==> src/rtl/hazard_ctrl_gen.sv <==
// ----------------------------------------------------------------------------
// hazard_ctrl_gen
// Pipeline hazard controller for the 5-stage core (FE/DE/EX/ME/WB).
// Drives the per-stage register enables, the bubble-insert flushes and the
// PC-select mux. Inputs are cache hits, load-use dependencies, jumps and
// branches.
//
// Optional feature macro: HAZARD_PERF_CNT_EN
//   When defined, two saturating performance counters are added.
//   stall_cnt counts cycles with pc_en=0.
//   flush_cnt counts cycles with any flush asserted.
//   When undefined, those ports and registers do not exist.
//
// Parameters
//   REG_AW   register-address width
//   LINK_REG register written by jal; a load into it stalls a following jr
//   BR_IN_EX 1: branch resolved in EX from the registered pcsrc
//            0: branch resolved in DE from the live de_pcsrc
//   TMO_W    memory-wait watchdog width; timeout after 2**TMO_W-1 wait cycles
//   PERF_W   performance counter width
//
// Ports
//   CLK, RST                        clock (rising edge), async active-high reset
//   ihit, dhit                      icache / dcache hit this cycle
//   me_ldst                         ME stage holds lw/sw
//   ex_ren, ex_wen                  EX stage holds a load / a store
//   ex_rdst, me_rdst                EX / ME destination registers
//   de_rs, de_rt                    DE source registers
//   de_pcsrc                        0 seq, 1 jr, 2 j/jal, 3 beq, 4 bne
//   br_equal                        comparator result for the resolving branch
//   pc_en .. wb_en                  stage register enables
//   de_flush, ex_flush, me_flush    stage bubble insert
//   pc_sel                          0 pc+4, 1 jr, 2 jump, 3 branch
//   mem_timeout                     sticky watchdog flag, cleared only by RST
//   fsm_state                       debug view of the wait FSM (0 RUN,
//                                   1 MEM_WAIT, 2 FETCH_WAIT)
//   stall_cnt, flush_cnt            perf counters (HAZARD_PERF_CNT_EN only)
//
// Handshake note: there is no valid/ready pair here. A stage advances in a
// cycle exactly when its enable is 1 at the rising edge. A flush replaces
// the stage contents with a bubble on that same edge.
// ----------------------------------------------------------------------------
module hazard_ctrl_gen #(
    parameter int REG_AW   = 5,
    parameter int LINK_REG = 31,
    parameter int BR_IN_EX = 1,
    parameter int TMO_W    = 8,
    parameter int PERF_W   = 32
) (
    input  logic              CLK,
    input  logic              RST,
    input  logic              ihit,
    input  logic              dhit,
    input  logic              me_ldst,
    input  logic              ex_ren,
    input  logic              ex_wen,
    input  logic [REG_AW-1:0] ex_rdst,
    input  logic [REG_AW-1:0] me_rdst,
    input  logic [REG_AW-1:0] de_rs,
    input  logic [REG_AW-1:0] de_rt,
    input  logic [2:0]        de_pcsrc,
    input  logic              br_equal,
    output logic              pc_en,
    output logic              de_en,
    output logic              ex_en,
    output logic              me_en,
    output logic              wb_en,
    output logic              de_flush,
    output logic              ex_flush,
    output logic              me_flush,
    output logic [1:0]        pc_sel,
    output logic              mem_timeout,
    output logic [1:0]        fsm_state
`ifdef HAZARD_PERF_CNT_EN
    ,
    output logic [PERF_W-1:0] stall_cnt,
    output logic [PERF_W-1:0] flush_cnt
`endif
);

    localparam logic [2:0] PCSRC_JR  = 3'd1;
    localparam logic [2:0] PCSRC_JMP = 3'd2;
    localparam logic [2:0] PCSRC_BEQ = 3'd3;
    localparam logic [2:0] PCSRC_BNE = 3'd4;

    localparam logic [1:0] SEL_PC4 = 2'd0;
    localparam logic [1:0] SEL_JR  = 2'd1;
    localparam logic [1:0] SEL_JMP = 2'd2;
    localparam logic [1:0] SEL_BR  = 2'd3;

    localparam logic [REG_AW-1:0] LINK_ADDR = REG_AW'(LINK_REG);
    localparam logic [TMO_W-1:0]  WD_MAX    = '1;

    typedef enum logic [1:0] {
        ST_RUN        = 2'd0,
        ST_MEM_WAIT   = 2'd1,
        ST_FETCH_WAIT = 2'd2
    } state_t;

    state_t           state, state_nxt;
    logic [2:0]       br_pcsrc;
    logic [TMO_W-1:0] wd_cnt, wd_nxt, wd_inc;
    logic             tmo_set;
    logic             fw_entry;

    logic [2:0] br_src;
    logic       br_taken;
    logic       raw_haz;
    logic       link_haz;
    logic       ldst_hit;

    // me_rdst is part of the stage interface but carries no hazard here.
    // Any load in ME is handled by the wait FSM, not by forwarding checks.
    logic       me_rdst_unused;
    assign me_rdst_unused = ^me_rdst;

    // --------------------------------------------------------------------
    // Hazard detection
    // --------------------------------------------------------------------
    // A nonzero destination is required. That alone keeps register 0 out
    // of every match, because equality with a nonzero rdst implies a
    // nonzero source.
    assign raw_haz  = (ex_ren | ex_wen) && (ex_rdst != '0) &&
                      ((ex_rdst == de_rs) || (ex_rdst == de_rt));
    assign link_haz = ex_ren && (LINK_ADDR != '0) && (ex_rdst == LINK_ADDR) &&
                      (de_pcsrc == PCSRC_JR);

    // In EX mode the branch type is the one latched when the branch left DE.
    assign br_src   = (BR_IN_EX != 0) ? br_pcsrc : de_pcsrc;
    assign br_taken = ((br_src == PCSRC_BEQ) &&  br_equal) ||
                      ((br_src == PCSRC_BNE) && !br_equal);

    assign ldst_hit = me_ldst && ihit && dhit;

    assign wd_inc   = (wd_cnt == WD_MAX) ? wd_cnt : wd_cnt + 1'b1;

    // --------------------------------------------------------------------
    // Next state and outputs
    // --------------------------------------------------------------------
    always_comb begin
        state_nxt = state;
        wd_nxt    = wd_cnt;
        tmo_set   = 1'b0;
        pc_en     = 1'b0;
        de_en     = 1'b0;
        ex_en     = 1'b0;
        me_en     = 1'b0;
        wb_en     = 1'b0;
        de_flush  = 1'b0;
        ex_flush  = 1'b0;
        me_flush  = 1'b0;
        pc_sel    = SEL_PC4;

        case (state)
            ST_RUN: begin
                if (me_ldst && !dhit) begin
                    state_nxt = ST_MEM_WAIT;
                end else if (me_ldst && dhit && !ihit) begin
                    state_nxt = ST_FETCH_WAIT;
                end

                if (ldst_hit) begin
                    // A memory op that hits both caches takes priority over
                    // every DE/EX hazard.
                    pc_en = ihit;
                    de_en = ihit;
                    ex_en = ihit;
                    me_en = ihit;
                    wb_en = ihit;
                end else if (raw_haz || link_haz) begin
                    // Hold FE/DE and insert a bubble into EX so the
                    // producer drains one stage ahead.
                    me_en    = ihit;
                    wb_en    = ihit;
                    ex_flush = ihit;
                end else if (br_taken) begin
                    pc_sel   = SEL_BR;
                    pc_en    = ihit;
                    me_en    = ihit;
                    wb_en    = ihit;
                    de_flush = ihit;
                    ex_flush = (BR_IN_EX != 0) ? ihit : 1'b0;
                end else if (de_pcsrc == PCSRC_JMP) begin
                    pc_sel   = SEL_JMP;
                    pc_en    = ihit;
                    ex_en    = ihit;
                    me_en    = ihit;
                    wb_en    = ihit;
                    de_flush = ihit;
                end else if (de_pcsrc == PCSRC_JR) begin
                    pc_sel   = SEL_JR;
                    pc_en    = ihit;
                    ex_en    = ihit;
                    me_en    = ihit;
                    wb_en    = ihit;
                    de_flush = ihit;
                end else begin
                    pc_en = ihit;
                    de_en = ihit;
                    ex_en = ihit;
                    me_en = ihit;
                    wb_en = ihit;
                end
            end

            ST_MEM_WAIT: begin
                // The whole pipe is frozen while the dcache refills.
                if (dhit && ihit) begin
                    state_nxt = ST_RUN;
                    wd_nxt    = '0;
                end else if (dhit) begin
                    state_nxt = ST_FETCH_WAIT;
                    wd_nxt    = '0;
                end else begin
                    wd_nxt  = wd_inc;
                    tmo_set = (wd_inc == WD_MAX);
                end
            end

            ST_FETCH_WAIT: begin
                // The load finished in ME. Retire it into WB once, then keep
                // a bubble in ME until the icache delivers.
                wb_en    = fw_entry;
                me_flush = fw_entry;
                if (ihit) begin
                    state_nxt = ST_RUN;
                end
            end

            default: begin
                state_nxt = ST_RUN;
            end
        endcase
    end

    // --------------------------------------------------------------------
    // State registers
    // --------------------------------------------------------------------
    always_ff @(posedge CLK or posedge RST) begin
        if (RST) begin
            state       <= ST_RUN;
            br_pcsrc    <= 3'd0;
            wd_cnt      <= '0;
            mem_timeout <= 1'b0;
            fw_entry    <= 1'b0;
        end else begin
            state    <= state_nxt;
            wd_cnt   <= wd_nxt;
            fw_entry <= (state_nxt == ST_FETCH_WAIT) && (state != ST_FETCH_WAIT);
            if (tmo_set) begin
                mem_timeout <= 1'b1;
            end
            // Without ihit the fetch is stalled. A pending branch type must
            // then survive, so it is only replaced on a hit.
            if (ihit) begin
                br_pcsrc <= de_pcsrc;
            end
        end
    end

    assign fsm_state = state;

`ifdef HAZARD_PERF_CNT_EN
    localparam logic [PERF_W-1:0] PERF_MAX = '1;

    always_ff @(posedge CLK or posedge RST) begin
        if (RST) begin
            stall_cnt <= '0;
            flush_cnt <= '0;
        end else begin
            if (!pc_en && (stall_cnt != PERF_MAX)) begin
                stall_cnt <= stall_cnt + 1'b1;
            end
            if ((de_flush || ex_flush || me_flush) && (flush_cnt != PERF_MAX)) begin
                flush_cnt <= flush_cnt + 1'b1;
            end
        end
    end
`endif

endmodule

==> config.mk <==
export PLATFORM = ihp-sg13g2
export DESIGN_NAME = hazard_ctrl_gen
export DESIGN_NICKNAME = d
export VERILOG_FILES = /design/src/rtl/hazard_ctrl_gen.sv
export SDC_FILE = /design/constraint.sdc
export NUM_CORES = 1
export LEC_CHECK = 0
export BUFFER_PORTS_ARGS = -buffer_cell sg13g2_buf_2
export CORE_AREA = 20 20 83 86
export CTS_BUF_LIST = sg13g2_buf_8
export DETAILED_ROUTE_END_ITERATION = 10
export DIE_AREA = 0 0 103 106
export PLACE_DENSITY = 0.75
export SYNTH_ARGS = -nofsm -noshare
export SYNTH_HDL_FRONTEND = slang
export SYNTH_SLANG_ARGS = --single-unit
==> constraint.sdc <==
create_clock -name CLK -period 1.4 [get_ports CLK]
set_clock_uncertainty 0.2 [all_clocks]
set_input_delay 0.28 -clock CLK [delete_from_list [all_inputs] [get_ports CLK]]
set_output_delay 0.28 -clock CLK [all_outputs]
set_load 0.02 [all_outputs]
# After elaboration in Yosys (flattened, before gate mapping)
# Cells that the tools add are included.
totals:
  regBits: 15
  output_inout_bits: 13
classes:
  n_eq_ne: 13
  reduce_logical: 21
  add_sub_neg: 1
  bitwise_logic: 1
  muxes: 44
op_table:
  columns: ["cell", "count"]
  rows:
  - ["two-way mux 1 bit", 29]
  - ["two-way mux 8 bit", 3]
  - ["two-way mux 2 bit", 10]
  - ["== test 8 bit, second input constant", 2]
  - ["logical AND 1 bit", 13]
  - ["== test 5 bit", 2]
  - ["adder 8 x 1 -> 8 bit, second input constant", 1]
  - ["== test 3 x 2 -> 1 bit, second input constant", 2]
  - ["case mux 2 bit (3 select lines)", 1]
  - ["== test 5 bit, second input constant", 1]
  - ["nonzero test 5 bit", 1]
  - ["== test 2 bit, second input constant", 2]
  - ["== test 3 x 1 -> 1 bit, second input constant", 1]
  - ["== test 3 bit, second input constant", 1]
  - ["zero test 1 bit", 3]
  - ["logical OR 1 bit", 3]
  - ["== test 2 x 1 -> 1 bit, second input constant", 1]
  - ["zero test 2 bit", 1]
  - ["!= test 2 bit, second input constant", 1]
  - ["case mux 1 bit (2 select lines)", 1]
  - ["OR 1 bit", 1]

# Longest topological paths before layout
# Gate-level depths: netlist of the first run.
logic_depth:
  ltp_word: 7
  depth_mapped: 5
  depth_no_buf: 5

# Worst setup path after synthesis of the first run
# OpenSTA, ideal clock, no wires.
synth_path:
  path_type: "input-to-output"
  start: "input de_pcsrc[1]"
  end: "output ex_flush"
  path_slack_ns: -0.035
  path_stages: 5
  t_arrival_ns: 0.955
  n_path_buf: 0
  path_cell_list: "nand2b_1 > or4_1 > and2_1 > o21ai_1 > nor2b_1"
synth_between:
  elab_chain_len: 6
synth_lines:
  columns: ["item", "line_no", "rtl"]
  rows:
  - ["start, declared", "61", "input logic [2:0] de_pcsrc,"]
  - ["== test 3 x 1 -> 1 bit", "126", "(de_pcsrc == PCSRC_JR);"]
  - ["logical AND 1 bit", "125", "assign link_haz = ex_ren && (LINK_ADDR != '0) && (ex_rdst == LINK_ADDR) &&"]
  - ["logical OR 1 bit", "170", "end else if (raw_haz || link_haz) begin"]
  - ["two-way mux 1 bit", "170", null]
  - ["two-way mux 1 bit", "162", "if (ldst_hit) begin"]
  - ["two-way mux 1 bit", "154", "case (state)"]
  - ["end, declared", "69", "output logic ex_flush,"]
# No other way between the ends.

# Final worst setup path of the first run
layout_path:
  start: "input de_rt[4]"
  end: "output ex_flush"
layout_between:
  elab_chain_len: 7
layout_lines:
  columns: ["item", "line_no", "rtl"]
  rows:
  - ["start, declared", "60", "input logic [REG_AW-1:0] de_rt,"]
  - ["== test 5 bit", "124", "((ex_rdst == de_rs) || (ex_rdst == de_rt));"]
  - ["logical OR 1 bit", "124", null]
  - ["logical AND 1 bit", "123", "assign raw_haz = (ex_ren | ex_wen) && (ex_rdst != '0) &&"]
  - ["logical OR 1 bit", "170", null]
  - ["two-way mux 1 bit", "170", null]
  - ["two-way mux 1 bit", "162", null]
  - ["two-way mux 1 bit", "154", null]
# No other way between the ends.

==> results of run 1 <==
==> power by group <==
part | internal (mW) | total (mW) | switching, mW
sequential | 0.666 | 0.700 | 0.0338
clock | 0.264 | 0.380 | 0.116
combinational | 0.135 | 0.263 | 0.128
total | 1.07 | 1.34 | 0.278
==> cell usage in the layout (no fill, tap or decap) <==
cell / netlist / final
or4_1: 1 / 1
nor2b_1: 6 / 5
buf_1: 1 / 19
and3_2: 1 / 1
mux2_1: 4 / 4
nand2b_1: 6 / 6
o21ai_1: 8 / 8
and2_1: 7 / 7
buf_4: 0 / 1
nor2_1: 13 / 10
nor2b_2: 0 / 1
nand2_1: 5 / 5
nand4_1: 2 / 2
dfrbpq_1: 15 / 15
or2_1: 3 / 3
buf_8: 1 / 10
nor3_2: 0 / 3
inv_1: 4 / 5
a21oi_1: 17 / 17
nor4_2: 0 / 1
xor2_1: 10 / 10
nor2_2: 0 / 3
nand3_1: 4 / 4
a22oi_1: 3 / 3
buf_16: 0 / 3
nor3_1: 6 / 3
a21o_1: 4 / 4
buf_2: 0 / 31
==> Yosys cell counts (all sizes together) <==
master	number
nand2	5
buf	2
nor3	6
nand4	2
mux2	4
nor4	1
a21oi	17
nor2	13
o21ai	8
and2	7
xor2	10
nor2b	6
or2	3
and3	1
nand3	4
dfrbpq	15
a21o	4
inv	4
nand2b	6
or4	1
a22oi	3
==> flip-flops by register name, indices dropped and copies added, names as in the netlist <==
| register | flops |
|---|---|
| fw_entry | 1 |
| fsm_state | 2 |
| wd_cnt | 8 |
| mem_timeout | 1 |
| br_pcsrc | 3 |
==> layout make-up <==
class	count	area, um^2	share of cell area [%]
Multi-Input combinational cell	101	1056	40.25
Sequential cell	15	734.8	28.01
Timing Repair Buffer	59	687.7	26.21
Clock buffer	5	117.9	4.495
Inverter	4	21.77	0.8299
Clock inverter	1	5.443	0.2075
==> cell families after synthesis <==
| kind of cell | Yosys count |
|---|---|
| buffers and inverters | 6 |
| AOI/OAI and AO/OA | 32 |
| and+or+nand+nor | 55 |
| xor gates and xnor gates | 10 |
| DFF | 15 |
| muxes | 4 |
==> metrics by stage <==
stage	util (%)	instance area, um^2	hold slack, ns	TNS [ns]
5_1_grt	69.52	2624	0.1020	-1.609
2_1_floorplan	-	1807	0.05997	0
6_report	69.52	2624	0.09022	-1.245
3_5_place_dp	59.86	2259	0.08356	-1.289
4_1_cts	68.13	2571	0.09210	-0.8138
3_3_place_gp	59.86	2259	0.07419	-1.109
==> layer usage <==
| metal | up-vias | share of wire [%] | global-route usage [%] |
|---|---|---|---|
| Metal3 | 37 | 44 | 8.953 |
| Metal4 | 0 | 3.2 | 0 |
| Metal1 | 562 | - | - |
| Metal2 | 496 | 52 | 15.22 |
| Metal5 | - | 0 | 0 |
==> path summary, 6_finish.rpt <==
check,to,depth (start not counted)
max,ex_flush,7
min in group asynchronous,wd_cnt[3]$_DFFE_PP0P_,2
min reg2reg,wd_cnt[6]$_DFFE_PP0P_,2
max reg2reg,wd_cnt[0]$_DFFE_PP0P_,5
max in group asynchronous,fw_entry$_DFF_PP0_,3
min,wd_cnt[6]$_DFFE_PP0P_,2
==> worst max-delay path: stages <==
cell and delay, ns:
buf_2 0.06, xor2_1 0.11, nor3_2 0.10, a22oi_1 0.14, o21ai_1 0.18, nor2b_2 0.17
buf_8 0.10
==> timing repair <==
action                     4_1_cts  5_1_grt
hold buffers                     0        0
gates cloned                     0        0
resized for setup               13        5
setup endpoints to repair        7        8
setup buffers                    2        1
pin swaps                       15        6
==> flow_summary.ini, run 1 <==
[placed_design]
hpwl_um = 3229
io_buffers = 38
place_congestion = 0.5816
place_inst = 176
post-place-ws_ns = -0.2255

[synthesis]
synthXorXnorAreaFrac_pct = 8.081
synth.avg_cell_area_um2 = 14.72
synth_area_um2 = 1796
yosysSeqAreaShare_pct = 40.91
netlist_top_cells_area = dfrbpq_1 (41%), a21oi_1 (8.6%), xor2_1 (8.1%), nor2_1 (5.3%), mux2_1 (4.0%)
synth_top_area_cell = dfrbpq_1
synth-compound-area-share_pct = 17.27
yosysTopAreaCellShare_pct = 40.91
synth_fp_nets = 153
synth_mux_area_share_pct = 4.041
yosysWarnings = 1
synth_comb_area_leader = simple AND/OR/NAND/NOR gates
synth-seq-cells = 15
syn_inst = 122
synth-simple-area-share_pct = 26.77
yosysUniqueCellTypes = 22

[setup_path]
r2r_start = wd_cnt[4]$_DFFE_PP0P_
ff2ff_setup_slack_ns = 0.18
cp-startpoint = de_rt[4]
end_kind = primary output
start_kind = input port
required_ns = 0.92
crit_type = input port to primary output
arrival_ns = 1.13
critPathMaxFanout = 4

[power_and_ir_drop]
p_leak_nw = 92.88
p_per_area_nw_per_um2 = 512.0
vdd_drop_max_mv = 2.722
total_power_mw = 1.343

[finish]
drive_above_1_share_pct = 29.19
insertedDiodeCount = 0
nets = 217
layout.cells.non_filler = 185
num-fill-cells = 192
syn2layout_area_growth_pct = 46.06

[die]
pin_count = 44
core_um2 = 3774
taps = 0
start_util_pct = 47.60
core.rowCount = 16
die_area_um2 = 10920
die_x_um = 103
die_h_um = 106

[global_routing]
grt_max_degree = 9
antenna_found_initial = 0
track_usage_pct = 5.809
grt_first_pass_wirelength_um = 6883
grt_pass1_vias = 1126
grt_overflow = 0

[detailed_routing]
metal4_length_um = 144
num_vias = 1095
wl_metal3_um = 2001
wl_per_cell_um = 24.33
drt-total-wl_um = 4501
firstDrtPassIters = 4
drt_iter0_drc = 93
metal2_length_um = 2355
ant_nets = 0
avgViaCountPerCell = 5.919
drc = 0

[sta]
relSlewSlack_pct = 87.78
maxSlewViolCount = 0
rsz0062_at_grt = yes
post-route-period-util_pct = 115.1
min_period_ns = 1.612
tightest_slew_ns = 0.3065
fmax_mhz = 620.3
hold_viol_final = 0
layout_setup_ws_ns = -0.2120
drv_fanout = 0
setup_viol = 7

[clock_tree]
cts.clk_slew.worst_paths_ns = 0.02
h-tree-depth = 2
cts_tree = built
clockBufferDepth = 2
numCtsBuffers = 5
insertion_delay_ns = 0.14
cts_sinks = 15
cts-root-buf = buf_8

[hold_path]
hold_path.class = register to register
min_from = wd_cnt[6]$_DFFE_PP0P_

[job]
max_cap_viol_count = 0

[status]
status = complete, but fails checks
violations = setup timing
No activity file was read; power rests on OpenSTA's default activity.
==> inputs of run 2 (changes only) <==
- CORE_AREA: 20 20 83 86 -> default
- CORE_ASPECT_RATIO: default -> 0.75
- CORE_MARGIN: default -> 20
- CORE_UTILIZATION: default -> 25
- DIE_AREA: 0 0 103 106 -> default
- PLACE_DENSITY: 0.75 -> 0.52
- clock period: 1.4 -> 1.9 ns (I/O delays scaled with it)
==> run 2 against run 1 <==
Compared with the run above:
- the run now ends clean
- cell area down 14%
- wire length down 9.7%
- largest cell class unchanged
- non-clock buffer count down 17
- power down 29%
- highest routed layer unchanged
- critical endpoint is now pc_en
- core utilization down 35 points
==> flow_summary.ini, run 2 (synthesized netlist as in run 1, its figures left out) <==
[die]
core.rowCount = 18
pin_count = 44
die_h_um = 113.4
die_x_um = 137.9
core_um2 = 6630
die_area_um2 = 15640
taps = 0
start_util_pct = 27.09

[finish]
final_common_cell = buf_2
final_cell_mix = buf_2 (38), a21oi_1 (17), dfrbpq_1 (15)
largest_reg_flops = 8
layout.cells.non_filler = 168
syn2layout_area_growth_pct = 25.96
top_register = wd_cnt
num-fill-cells = 455
final_core_util_pct = 34.13
nets = 200
drive_above_1_share_pct = 26.19
insertedDiodeCount = 0

[power_and_ir_drop]
p_per_area_nw_per_um2 = 421.5
vdd_drop_max_mv = 3.184
p_leak_nw = 280.8

[clock_tree]
numCtsBuffers = 5
h-tree-depth = 2
hold_buffers = 0
ctsResizeCount = 0
clockBufferDepth = 2
cts_sinks = 15
cts-root-buf = buf_8
post-cts-setup-buffers = 0
cts.clk_slew.worst_paths_ns = 0.02
cts_tree = built
insertion_delay_ns = 0.14

[detailed_routing]
metal2_length_um = 2211
wl_metal3_um = 1786
drt_iter0_drc = 59
wl_per_cell_um = 24.20
metal4_length_um = 67
ant_nets = 0
firstDrtPassIters = 4
drt-total-wl_um = 4065
drc = 0
avgViaCountPerCell = 5.821
num_vias = 978

[setup_path]
critPathMaxFanout = 4
end_kind = primary output
crit_family = compound AO/OA/AOI/OAI gates
required_ns = 1.32
crit_path_frequent_cell = buf_2
cp_num_buf_inv = 2
path_cells = buf_2, xor2_1, nor3_1, a22oi_1, o21ai_1, a21oi_1, buf_2
start_kind = input port
crit_slowest_cell = o21ai_1
arrival_ns = 1.23
crit_type = input port to primary output
critPathMaxStageDelay_ns = 0.18

[global_routing]
grt_pass1_vias = 1051
track_usage_pct = 3.699
grt_first_pass_wirelength_um = 6278
grt_max_degree = 9
grt_overflow = 0
antenna_found_initial = 0

[sta]
fin_tns_setup_ns = 0
post-route-period-util_pct = 95.17
relSlewSlack_pct = 91.19
rsz0062_at_grt = no
drv_fanout = 0
hold_viol_final = 0
fmax_mhz = 553.0
tightest_slew_ns = 0.2209
min_period_ns = 1.808
maxSlewViolCount = 0
setup_viol = 0

[placed_design]
place_inst = 162
io_buffers = 38
place_congestion = 0.5337
hpwl_um = 3446

[hold_path]
hold_path.class = register to register

[job]
max_cap_viol_count = 0

[status]
status = completed
-- run 2: cell count changes in the layout (fill, tap and decap cells not counted) --
cell	before	now
buf_1	19	4
buf_16	3	0
buf_2	31	38
buf_4	1	0
buf_8	10	5
nor2_1	10	13
nor2_2	3	0
nor2b_1	5	6
nor2b_2	1	0
nor3_1	3	6
nor3_2	3	0
nor4_1	0	1
nor4_2	1	0
-- run 2: worst paths after layout --
check	startpoint	end	slack, ns	cells after the start
worst max register to register	wd_cnt[4]$_DFFE_PP0P_	mem_timeout$_DFFE_PP0P_	0.63	5
worst min-delay path	wd_cnt[6]$_DFFE_PP0P_	wd_cnt[6]$_DFFE_PP0P_	0.09	2
max in group asynchronous	RST	mem_timeout$_DFFE_PP0P_	0.80	3
worst min register to register	wd_cnt[6]$_DFFE_PP0P_	wd_cnt[6]$_DFFE_PP0P_	0.09	2
min in group asynchronous	RST	fw_entry$_DFF_PP0_	0.41	2
worst max-delay path	ex_rdst[3]	pc_en	0.09	7
-- run 2: power breakdown --
group	total, mW	internal, mW	switching (mW)
clock network	0.281	0.195	0.0862
registers	0.514	0.491	0.0233
logic	0.158	0.0733	0.0850
total	0.954	0.759	0.194
-- run 2: cell type report --
| type | instances | area, um^2 | area share, % |
|---|---|---|---|
| Multi-Input combinational cell | 101 | 1009 | 44.59 |
| Sequential cell | 15 | 734.8 | 32.48 |
| Timing Repair Buffer | 42 | 373.8 | 16.52 |
| Clock buffer | 5 | 117.9 | 5.213 |
| Inverter | 4 | 21.77 | 0.9623 |
| Clock inverter | 1 | 5.443 | 0.2406 |
-- run 2: layer usage --
layer   up-vias  part of all wire [%]  GRT usage (%)
Metal4        0                   1.6              0
Metal1      528                     -              -
Metal5        -                     0              0
Metal3       16                    44          6.107
Metal2      434                    54          9.105
-- run 2: worst min-delay path: cells and delay by family, from the launching register on --
kind,cells,cell delay [ns]
flip-flops,1,0.17
AO/OA/AOI/OAI,2,0.08
-- run 2: stage by stage --
step	area [um^2]	total power, mW	setup slack [ns]	hold slack, ns
CTS	2263	0.9600	0.09307	0.08874
global placement	2139	0.6680	0.1066	0.08117
floorplan	1796	0.6111	0.2649	0.05997
global route	2263	0.9955	0.004010	0.1055
finish	2263	0.9536	0.09172	0.08528
detailed placement	2139	0.6757	0.1004	0.08029
==> inputs of run 3 (changes only) <==
- SETUP_SLACK_MARGIN: default -> 0.2
==> run 3 against run 2 <==
Compared with the run above:
- first-iteration DRC count increased by 22%
- global-route usage grew 0.36 points
- cell area increased by 9.9%
- via count grew 8.3%
- worst setup slack gained 0.043 ns
- critical path type unchanged
==> flow_summary.ini, run 3 (synthesized netlist as in run 1, its figures left out) <==
[status]
status = completed

[detailed_routing]
firstDrtPassIters = 4
ant_nets = 0
metal4_length_um = 156
num_vias = 1059
drt_iter0_drc = 72
metal2_length_um = 2608
drt-total-wl_um = 4645
drc = 0
wl_metal3_um = 1879
avgViaCountPerCell = 6.157
wl_per_cell_um = 27.01

[power_and_ir_drop]
vdd_drop_max_mv = 3.193
p_per_area_nw_per_um2 = 392.9
p_leak_nw = 271.2
total_power_uw = 976.6

[sta]
hold_viol_final = 0
maxSlewViolCount = 0
layout_setup_ws_ns = 0.1352
setup_viol = 0
drv_fanout = 0
rsz0062_at_grt = yes
tightest_slew_ns = 0.2200
fin_tns_setup_ns = 0
fmax_mhz = 566.6
min_period_ns = 1.765
post-route-period-util_pct = 92.89
relSlewSlack_pct = 91.23

[die]
taps = 0
start_util_pct = 27.09
die_h_um = 113.4
core.rowCount = 18
die_area_um2 = 15640
pin_count = 44
die_x_um = 137.9
core_um2 = 6630

[setup_path]
crit_type = input port to primary output
critPathMaxFanout = 4
ff2ff_setup_slack_ns = 0.64
r2r_start = wd_cnt[4]$_DFFE_PP0P_
required_ns = 1.32
r2r_end = mem_timeout$_DFFE_PP0P_
end_kind = primary output
reg2reg_depth = 5
arrival_ns = 1.18
start_kind = input port

[finish]
final_core_util_pct = 37.49
nets = 204
final_common_cell = buf_2
largest_reg_flops = 8
syn2layout_area_growth_pct = 38.38
drive_above_1_share_pct = 27.91
num-fill-cells = 450
layout.cells.non_filler = 172
final_cell_mix = buf_2 (32), a21oi_1 (17), dfrbpq_1 (15)
top_register = wd_cnt
insertedDiodeCount = 0

[global_routing]
grt_pass1_vias = 1100
antenna_found_initial = 0
track_usage_pct = 4.058
grt_overflow = 0
grt_first_pass_wirelength_um = 6854
grt_max_degree = 9

[clock_tree]
cts_tree = built
hold_buffers = 0
cts-root-buf = buf_8
insertion_delay_ns = 0.14
cts.clk_slew.worst_paths_ns = 0.02
numCtsBuffers = 5
h-tree-depth = 2
cts_sinks = 15
clockBufferDepth = 2

[hold_path]
hold_path.class = register to register
hold_depth = 2
min_from = wd_cnt[6]$_DFFE_PP0P_
min_to = wd_cnt[6]$_DFFE_PP0P_

[placed_design]
io_buffers = 38
place_congestion = 0.5337
place_inst = 162
hpwl_um = 3446
post-place-ws_ns = 0.1004

[job]
max_cap_viol_count = 0
run 3: cell types whose count changed in the layout (fill, tap and decap cells not counted), sizes merged:
| cell | change |
|---|---|
| buf | +4 |
run 3: per-layer routing:
layer / share of wire, % / vias to the layer above / global-route usage, %
Metal5: 0 / - / 0
Metal4: 3.4 / 0 / 0
Metal3: 40 / 45 / 6.307
Metal2: 56 / 477 / 10.53
Metal1: - / 537 / -
run 3: worst max path at each step:
stage / from / cells after the start / end
3_3_place_gp: ex_rdst[0] / 7 / ex_flush
4_1_cts: de_rs[2] / 7 / ex_flush
6_report: ex_rdst[0] / 7 / ex_flush
5_1_grt: ex_rdst[0] / 7 / ex_flush
3_5_place_dp: ex_rdst[0] / 7 / ex_flush
2_1_floorplan: de_pcsrc[1] / 5 / ex_flush
run 3: what timing repair did:
action,in CTS,in global routing
pin swaps,12,7
setup endpoints to repair,5,7
gates resized for setup,8,6
hold endpoints to repair,0,0
cloned,0,0
setup buffers,4,0
run 3: critical path, stage by stage:
cell and delay [ns]:
buf_16 0.06, xor2_1 0.10, nor3_2 0.10, a22oi_1 0.13, o21ai_1 0.16, nor2b_1 0.13
buf_2 0.11
run 3: final cells by class:
type | count | area, um^2 | share of cell area [%]
Multi-Input combinational cell | 101 | 1038 | 41.75
Sequential cell | 15 | 734.8 | 29.56
Inverter | 4 | 21.77 | 0.8759
Clock inverter | 1 | 5.443 | 0.2190
Clock buffer | 5 | 117.9 | 4.745
Timing Repair Buffer | 46 | 567.9 | 22.85
run 3: report_power, final:
| part | switching, mW | internal, mW |
|---|---|---|
| sequential | 0.0232 | 0.491 |
| clock | 0.0858 | 0.195 |
| combinational | 0.0909 | 0.0908 |
| total | 0.200 | 0.776 |
run 3: metrics by stage:
| step | hold WS [ns] | instance area (um^2) |
|---|---|---|
| after global routing | 0.1055 | 2486 |
| after CTS | 0.08874 | 2419 |
| after floorplan | 0.05997 | 1796 |
| final | 0.08769 | 2486 |
| after detailed placement | 0.08029 | 2139 |
| after global placement | 0.08117 | 2139 |
